### src/rtl/byte_fifo_pkg.sv
// byte_fifo_pkg: shared width constant and pointer-width helper for byte_fifo
package byte_fifo_pkg;

    localparam int BYTE_W = 8;

    function automatic int ptr_w(input int depth);
        return $clog2(depth) + 1;
    endfunction

endpackage

### src/rtl/byte_fifo_mem.sv
// byte_fifo_mem: DEPTH x WIDTH register array, synchronous write, asynchronous read, no reset
module byte_fifo_mem #(
    parameter int WIDTH = 8,
    parameter int DEPTH = 8
) (
    input  logic                     clk,
    input  logic                     we,
    input  logic [$clog2(DEPTH)-1:0] waddr,
    input  logic [WIDTH-1:0]         wdata,
    input  logic [$clog2(DEPTH)-1:0] raddr,
    output logic [WIDTH-1:0]         rdata
);

    logic [WIDTH-1:0] mem [DEPTH];

    always_ff @(posedge clk)
        if (we) mem[waddr] <= wdata;

    assign rdata = mem[raddr];

endmodule

### src/rtl/byte_fifo.sv
// byte_fifo: first-word-fall-through valid/ready FIFO with wrap-bit pointers
// optional occupancy output enabled by BYTE_FIFO_LEVEL_EN
module byte_fifo
    import byte_fifo_pkg::*;
#(
    parameter int WIDTH = BYTE_W,
    parameter int DEPTH = 8
) (
    input  logic             clk,
    input  logic             reset_n,
    input  logic             in_valid,
    output logic             in_ready,
    input  logic [WIDTH-1:0] in_data,
    output logic             out_valid,
    input  logic             out_ready,
    output logic [WIDTH-1:0] out_data
`ifdef BYTE_FIFO_LEVEL_EN
    ,
    output logic [ptr_w(DEPTH)-1:0] level
`endif
);

    localparam int PW = ptr_w(DEPTH);
    localparam int AW = PW - 1;

    logic [PW-1:0] wr_ptr, rd_ptr;
    logic          full, empty, push, pop;

    // flags come only from registered pointers, so no in->out combinational path
    assign empty     = wr_ptr == rd_ptr;
    assign full      = (wr_ptr[AW-1:0] == rd_ptr[AW-1:0]) && (wr_ptr[AW] != rd_ptr[AW]);
    assign in_ready  = !full;
    assign out_valid = !empty;
    assign push      = in_valid && in_ready;
    assign pop       = out_valid && out_ready;

    always_ff @(posedge clk or negedge reset_n) begin
        if (!reset_n) begin
            wr_ptr <= '0;
            rd_ptr <= '0;
        end else begin
            if (push) wr_ptr <= wr_ptr + 1'b1;
            if (pop) rd_ptr <= rd_ptr + 1'b1;
        end
    end

`ifdef BYTE_FIFO_LEVEL_EN
    assign level = wr_ptr - rd_ptr;
`endif

    byte_fifo_mem #(.WIDTH(WIDTH), .DEPTH(DEPTH)) u_mem (
        .clk   (clk),
        .we    (push),
        .waddr (wr_ptr[AW-1:0]),
        .wdata (in_data),
        .raddr (rd_ptr[AW-1:0]),
        .rdata (out_data)
    );

endmodule

### config.mk
export PLATFORM = asap7
export DESIGN_NAME = byte_fifo
export DESIGN_NICKNAME = d
export VERILOG_FILES = /design/src/rtl/byte_fifo_pkg.sv /design/src/rtl/byte_fifo_mem.sv /design/src/rtl/byte_fifo.sv
export SDC_FILE = /design/constraint.sdc
export NUM_CORES = 1
export LEC_CHECK = 0
export BUFFER_PORTS_ARGS = -buffer_cell BUFx4_ASAP7_75t_R
export CORE_ASPECT_RATIO = 1.4
export CORE_MARGIN = 0.75
export CORE_UTILIZATION = 60
export CORNER = TC
export DETAILED_ROUTE_END_ITERATION = 6
export PLACE_DENSITY_LB_ADDON = 0.15
export SLEW_MARGIN = 30
export SYNTH_ARGS = -nofsm -noshare
export SYNTH_HDL_FRONTEND = slang
export SYNTH_HIERARCHICAL = 1
export SYNTH_MINIMUM_KEEP_SIZE = 0
export SYNTH_SLANG_ARGS = --single-unit
export TNS_END_PERCENT = 1
### constraint.sdc
# times in ps, capacitances in fF
create_clock -name clk -period 370 [get_ports clk]
set_input_delay 74 -clock clk [delete_from_list [all_inputs] [get_ports clk]]
set_output_delay 74 -clock clk [all_outputs]
set_load 0.5 [all_outputs]
==> impl_metrics.ini, run 1 <==
[synth]
synth_area_sq_um = 50.7
synth_top_area_share_pct = 36.8
synthCells = 379
synthDistinctLibCells = 26
syn_avg_cell_area_sq_um = 0.134
synth-seq-cells = 72
ys.flop_type = DFFHQNx1
yosys-top-cells-count = 64 x DFFHQNx1, 54 x NOR2x1, 48 x AO21x1, 48 x NAND2x1, 41 x INVx1
yosysMostFrequentCell = DFFHQNx1
synth_area_leader_cell = DFFHQNx1
yosysSeqAreaShare_pct = 42.8
synth_top_cells_by_area = DFFHQNx1 37%, NOR2x1 9.3%, AO21x1 8.3%
synthArstFlopShare_pct = 11.1
synth_warnings = 33

[clocking]
cts_tree = built
path_clk_slew_ps = 22
numClockSinks = 72
clock_latency_ps = 62
htree_levels = 3
clockBufferDepth = 2
cts_buffers = 9
cts-root-buf = BUFx4
postCtsHoldBufs = 0

[timing]
rsz0062_at_grt = true
finalHoldViolCount = 0
hold_slack_ps = 6.80
finalSetupViolCount = 8
post-route-min-period_ps = 380
finClkSkew_ps = 3.37
drv_slew = 0
worst_pin_slew_ps = 75.6
setup_ws_ps = -10.5
min_period_over_period_pct = 103
maxSlewHeadroom_pct = 76.4
fmax_mhz = 2630

[routing]
drt_iter0_drc = 46
wirelength_um = 883
drt-wirelength-per-cell_um = 1.78
drc = 0
ant_nets = 0
vias_per_cell = 6.40
drtPass1Iterations = 4
via_count = 3175

[global_routing]
grt-ovfl-total = 0
grt_pass1_vias = 2871
grt_pass1_wl_um = 1350
grt_usage_pct = 9.50
grt_max_degree = 40

[floorplanning]
start_util_pct = 60.8
die_x_um = 9.27
num_rows = 40
dieArea_sq_um = 115
core_area_sq_um = 83.4
die_h_um = 12.4
ios = 22

[run_status]
violations = negative setup slack
status = finished, violations left

[setup_path]
start_kind = flip-flop
crit_type = flip-flop to output port
critPathMaxFanout = 10
crit_chain = INVx3 -> BUFx10 -> NAND2x1 -> OA211x2 -> OR4x1 -> BUFx4
crit_required_ps = 296
endpoint_kind = output port
r2r_cells = 9
cp.depth = 6
cp_slowest_cell = DFFASRHQNx1
crit_family = buffers and inverters
path_buf_inv = 3
cp_slowest_stage_delay_ps = 71
arrival_ps = 306

[placement]
place.gp.congestion = 0.540
dp_hpwl_um = 558
io_buffers = 21

[finish]
fillers = 454
layout.nets = 423
antenna_cells = 0
final_util_pct = 67.6
layout-drive-gt1-share_pct = 28.8
syn_to_final_growth_pct = 11.2

[power]
power_leakage_nw = 44.9
vdd_drop_max_v = 0.00599
cellPowerDensity_nw_per_um2 = 24600

[flow_run]
max_cap_violations = 0

[worst_hold_path]
hp-class = input port to async pin
==> per-stage QoR <==
stage / power (mW) / worst slack (ps) / cell area (sq um) / setup TNS (ps) / cells
3_3_place_gp: 1.16 / 30.8 / 52.8 / 0 / 473
4_1_cts: 1.36 / -6.99 / 55.6 / -27.7 / 493
2_1_floorplan: 1.09 / 57.1 / 51.0 / 0 / 386
6_report: 1.39 / -10.5 / 56.4 / -67.7 / 496
5_1_grt: 1.43 / -19.9 / 56.4 / -139 / 496
3_5_place_dp: 1.16 / 30.3 / 52.8 / 0 / 473
==> sequential cells by signal, indices dropped and copies added (netlist names) <==
name	cells
wr_ptr	4
rd_ptr	4
u_mem/mem	64
==> metal layers <==
metal / wire, um / track usage, % / vias to the layer above
M7: 0 / 0 / -
M6: 0 / 0 / 0
M5: 16 / 2.83 / 0
M4: 56 / 2.58 / 18
M3: 455 / 19.8 / 131
M2: 355 / 21.1 / 1740
M1: - / - / 1286
==> path summary, 6_finish.rpt <==
| kind | slack (ps) | to | startpoint |
|---|---|---|---|
| max | -10 | out_data[1] | rd_ptr[1] |
| min | 7 | wr_ptr[3] | reset_n |
| max reg2reg | 33 | u_mem/mem[2][1] | rd_ptr[2] |
| min reg2reg | 66 | u_mem/mem[4][3] | u_mem/mem[4][3] |
| max in group asynchronous | 349 | rd_ptr[1] | reset_n |
| min in group clk | 40 | rd_ptr[0] | out_ready |
==> repair_timing <==
item | in CTS | in global routing
gates resized for setup | 12 | 6
endpoints found under the setup margin | 8 | 8
gates cloned | 0 | 3
setup buffers | 4 | 0
==> layout make-up <==
type                    instances  area (sq um)  area share, %
multi-input cells             238          23.5           41.8
flip-flops and latches         72          21.7           38.5
repair buffers                 39          4.48           7.94
well taps                      80          2.33           4.14
clock buffers                  16          2.00           3.54
inverters                      43          1.97           3.49
tie cells                       8         0.350          0.621
==> cells by family after synthesis <==
kind of cell           Yosys count  share of synthesized area (%)
other                            1                         0.0863
XOR/XNOR                        11                           3.68
AO/OA/AOI/OAI                   98                           19.3
AND/OR/NAND/NOR                129                           23.0
flip-flops                      72                           42.8
buffers and inverters           68                           11.2
==> cells in the final DEF, fill, tap and decap left out <==
cell,instances
AOI21x1,2
BUFx12f,1
BUFx4f,2
BUFx10,6
NOR2x2,2
XOR2x1,1
TIEHIx1,8
BUFx3,12
XOR2x2,3
OR4x1,12
XNOR2x2,1
BUFx4,30
AND2x2,1
OA211x2,32
AND2x4,3
NOR2x1,52
OA21x2,16
AND3x1,3
BUFx8,1
XNOR2x1,6
BUFx2,2
AO21x1,48
NAND2x1,48
DFFASRHQNx1,8
INVx1,38
AND4x1,6
INVx2,4
BUFx16f,1
DFFHQNx1,64
INVx3,1
AND3x2,2
==> where the power goes <==
group          internal, mW  switching [mW]  total, mW  leakage, nW
sequential            0.444          0.0935      0.538         16.1
clock                0.0987          0.0778      0.177         2.58
combinational         0.382           0.289      0.671         26.2
Power figures use the tool's default switching activity.
==> inputs of run 2 (changes only) <==
Settings changed: CTS_CLUSTER_SIZE from default to 14, PLACE_DENSITY from default to 0.86, PLACE_DENSITY_LB_ADDON 0.15 to default.
==> impl_metrics.ini, run 2 (same netlist as run 1, synthesis figures left out) <==
[run_status]
status = finished, violations left
violations = negative setup slack

[worst_hold_path]
hp-class = input port to async pin

[timing]
min_period_over_period_pct = 106
finalHoldViolCount = 0
hold_slack_ps = 4.73
drv_slew = 0
finalSetupViolCount = 8
post-route-min-period_ps = 391
fmax_mhz = 2550
maxSlewHeadroom_pct = 76.5
finClkSkew_ps = 4.54
rsz0062_at_grt = true
worst_pin_slew_ps = 75.1
setup_ws_ps = -21.4

[power]
cellPowerDensity_nw_per_um2 = 24200
power_mw = 1.34
vdd_drop_max_v = 0.00663
power_leakage_nw = 42.9

[routing]
wl_m2_um = 308
drt_iter0_drc = 55
ant_nets = 0
drc = 0
drtPass1Iterations = 4
vias_per_cell = 6.42
wirelength_um = 854
wl_m4_um = 62
via_count = 3165
wl_m3_um = 463
drt-wirelength-per-cell_um = 1.73

[placement]
place.gp.congestion = 0.574
pre_cts_slack_ps = 33.4
dpl-instance-area_sq_um = 52.7
dp_hpwl_um = 590
dpl.cell_count = 472
io_buffers = 21

[global_routing]
use_m4_pct = 2.44
use_m3_pct = 21.6
grt-ovfl-total = 0
grt_usage_pct = 9.78
use_m2_pct = 19.8
grt-busiest-layer = M3
grt_pass1_wl_um = 1390
grt_pass1_vias = 3036
grt_max_degree = 45

[clocking]
numClockSinks = 72
htree_levels = 3
cts_tree = built
path_clk_slew_ps = 25
cts_buffers = 9
clock_latency_ps = 64
cts-root-buf = BUFx4
clockBufferDepth = 2
postCtsHoldBufs = 0

[floorplanning]
die_h_um = 12.4
ios = 22
start_util_pct = 60.8
core_area_sq_um = 83.4
die_x_um = 9.27
num_rows = 40
dieArea_sq_um = 115

[setup_path]
endpoint_kind = output port
critPathMaxFanout = 44
crit_required_ps = 296
start_kind = flip-flop
crit_type = flip-flop to output port
r2r_setup_slack_ps = 29
arrival_ps = 317

[finish]
fillers = 439
top_regs = u_mem/mem: 64 flops, rd_ptr: 4 flops, wr_ptr: 4 flops
layout.nets = 420
layout-drive-gt1-share_pct = 28.1
syn_to_final_growth_pct = 8.77
regMostFlops = u_mem/mem
largest_reg_flops = 64
layout_commonest_cell = DFFHQNx1
finalInstanceArea_sq_um = 55.1
fin_cells = 493
final_cell_mix = 64 x DFFHQNx1, 54 x NOR2x1, 48 x AO21x1
antenna_cells = 0

[flow_run]
max_cap_violations = 0
[run 2: changes by cell type in the layout (fill, tap and decap cells not counted), sizes merged]
cell,before,now
BUF,55,47
INV,43,48
[run 2: area by class of cell]
type / count / area (sq um) / area share (%)
Multi-Input combinational cell: 238 / 23.4 / 42.4
Tap cell: 80 / 2.33 / 4.23
Clock inverter: 5 / 0.467 / 0.846
Sequential cell: 72 / 21.7 / 39.3
Tie cell: 8 / 0.350 / 0.635
Inverter: 43 / 1.95 / 3.54
Timing Repair Buffer: 36 / 3.75 / 6.80
Clock buffer: 11 / 1.24 / 2.25
[run 2: worst paths after layout]
kind | start | cells after the start | end
worst max register to register | rd_ptr[2] | 9 | u_mem/mem[2][4]
worst max-delay path | rd_ptr[1] | 6 | out_data[2]
min in group clk | out_ready | 3 | rd_ptr[0]
max in group asynchronous | reset_n | 1 | wr_ptr[0]
worst min register to register | u_mem/mem[4][2] | 2 | u_mem/mem[4][2]
worst min-delay path | reset_n | 1 | wr_ptr[1]
[run 2: where the power goes]
part | switching (mW) | internal (mW)
Sequential | 0.0966 | 0.444
Combinational | 0.282 | 0.360
Clock | 0.0875 | 0.0674
Total | 0.466 | 0.871
[run 2: timing repair]
| item | 4_1_cts | 5_1_grt |
|---|---|---|
| setup buffers | 5 | 0 |
| endpoints found under the setup margin | 8 | 8 |
| resized for setup | 6 | 1 |
[run 2: per-layer routing]
layer  vias up  share of wire [%]
M5           0                2.3
M2        1703                 36
M1        1283                  -
M6           0                  0
M3         156                 54
M4          23                7.3
M7           -                  0
[run 2: stage by stage]
stage	util [%]	setup TNS, ps
3_3_place_gp	63.2	0
4_1_cts	66.0	-65.5
3_5_place_dp	63.2	0
5_1_grt	66.1	-150
2_1_floorplan	-	0
6_report	66.1	-104
[run 2: critical path, stage by stage, from the launching register on]
cell	delay, ps
DFFASRHQNx1	70
INVx2	21
BUFx16f	30
NAND2x1	14
OA211x2	39
OR4x1	39
BUFx4	28
==> inputs of run 3 (changes only) <==
Settings changed: CORE_UTILIZATION 60 to 58, PLACE_DENSITY 0.86 to 0.83, RECOVER_POWER from default to 100.
==> impl_metrics.ini, run 3 (same netlist as run 1, synthesis figures left out) <==
[run_status]
status = finished, violations left
violations = negative setup slack

[power]
clkPwrFrac_pct = 13.2
vdd_drop_max_v = 0.00644
p_comb_share_pct = 46.9
p_sw_mw = 0.459
power_frac_seq_pct = 39.9
cellPowerDensity_nw_per_um2 = 24500
p_int_mw = 0.895
power_leakage_nw = 42.8
swShare_pct = 33.9

[placement]
pre_cts_slack_ps = 39.8
dp_hpwl_um = 596
io_buffers = 21
place.gp.congestion = 0.565

[routing]
drc = 0
drtPass1Iterations = 4
vias_per_cell = 6.29
wl_m4_um = 43
wirelength_um = 857
drt-wirelength-per-cell_um = 1.74
drt_iter0_drc = 63
wl_m3_um = 471
via_count = 3100
ant_nets = 0
wl_m2_um = 325

[timing]
post-route-min-period_ps = 376
drv_slew = 0
fmax_mhz = 2660
maxSlewHeadroom_pct = 73.2
finClkSkew_ps = 3.99
min_period_over_period_pct = 102
finalHoldViolCount = 0
finalSetupViolCount = 8
worst_pin_slew_ps = 85.8
setup_ws_ps = -6.31
rsz0062_at_grt = true

[floorplanning]
core_area_sq_um = 85.1
dieArea_sq_um = 118
num_rows = 40
die_h_um = 12.6
ios = 22
start_util_pct = 59.5
die_x_um = 9.40

[clocking]
numClockSinks = 72
path_clk_slew_ps = 24
clockBufferDepth = 2
cts_buffers = 9
htree_levels = 3
cts_tree = built
clock_latency_ps = 63
cts-root-buf = BUFx4

[finish]
antenna_cells = 0
largest_reg_flops = 64
top_regs = u_mem/mem: 64 flops, rd_ptr: 4 flops, wr_ptr: 4 flops
layout.nets = 420
fillers = 435
syn_to_final_growth_pct = 8.97
regMostFlops = u_mem/mem
final_cell_mix = 64 x DFFHQNx1, 52 x NOR2x1, 48 x NAND2x1, 48 x AO21x1, 39 x INVx1
final_util_pct = 64.9
layout-drive-gt1-share_pct = 27.6
layout_commonest_cell = DFFHQNx1

[setup_path]
critPathMaxFanout = 32
arrival_ps = 302
start_kind = flip-flop
crit_required_ps = 296
crit_type = flip-flop to output port
endpoint_kind = output port

[global_routing]
grt_pass1_vias = 2969
grt_pass1_wl_um = 1390
use_m3_pct = 20.5
use_m4_pct = 2.85
grt_usage_pct = 9.45
grt-busiest-layer = M3
grt_max_degree = 33
use_m2_pct = 19.6
grt-ovfl-total = 0

[worst_hold_path]
hp-class = input port to async pin

[flow_run]
max_cap_violations = 0
[run 3: timing repair]
item                                    4_1_cts  5_1_grt
resized for setup                             6        0
endpoints found under the setup margin        8        8
gates cloned                                  0        0
hold buffers                                  0        0
setup buffers                                 5        0
[run 3: final cells by class]
cell class                 instances  area (sq um)  area share [%]
multi-input combinational        238          23.3            42.2
clock buffer                      14          1.85            3.35
inverter                          43          1.94            3.51
timing repair buffer              36          3.57            6.47
sequential                        72          21.7            39.3
tap                               80          2.33            4.22
tie                                8         0.350           0.633
clock inverter                     2         0.175           0.317
[run 3: path summary, 6_finish.rpt]
check                                start              end  slack [ps]  cells past startpoint
min in group clk                 out_ready        rd_ptr[0]          40                      3
hold / removal                     reset_n        rd_ptr[0]           6                      1
hold reg to reg            u_mem/mem[4][2]  u_mem/mem[4][2]          66                      2
setup / recovery                 rd_ptr[1]      out_data[5]          -6                      6
max in group asynchronous          reset_n        wr_ptr[0]         350                      1
setup reg to reg                 rd_ptr[0]  u_mem/mem[4][5]           3                      9
[run 3: stage by stage]
stage | instance area [sq um] | TNS [ps] | instances | hold slack [ps] | power, mW
final | 55.2 | -32.2 | 493 | 5.63 | 1.35
after global routing | 55.2 | -147 | 493 | 1.16 | 1.40
after CTS | 55.5 | -25.4 | 493 | 3.50 | 1.36
after detailed placement | 52.7 | 0 | 472 | 64.1 | 1.16
after global placement | 52.7 | 0 | 472 | 64.0 | 1.16
after floorplan | 51.0 | 0 | 386 | 52.8 | 1.09
[run 3: power by group through the flow]
| stage | clock, mW | sequential (mW) | combinational (mW) |
|---|---|---|---|
| 6_report | 0.178 | 0.540 | 0.636 |
| 3_3_place_gp | 0 | 0.553 | 0.602 |
| 4_1_cts | 0.180 | 0.540 | 0.639 |
| 5_1_grt | 0.187 | 0.548 | 0.665 |
| 3_5_place_dp | 0 | 0.555 | 0.609 |
| 2_1_floorplan | 0 | 0.543 | 0.552 |
[run 3: per-layer routing]
layer	part of all wire [%]	vias to the layer above
M7	0	-
M4	5.0	18
M6	0	0
M3	55	111
M2	38	1691
M1	-	1280
M5	1.9	0
[run 3: critical path, stage by stage (launching register included)]
cell and delay [ps]:
DFFASRHQNx1 67, INVx2 17, BUFx10 31, NAND2x1 12, OA211x2 38, OR4x1 40
BUFx4 27
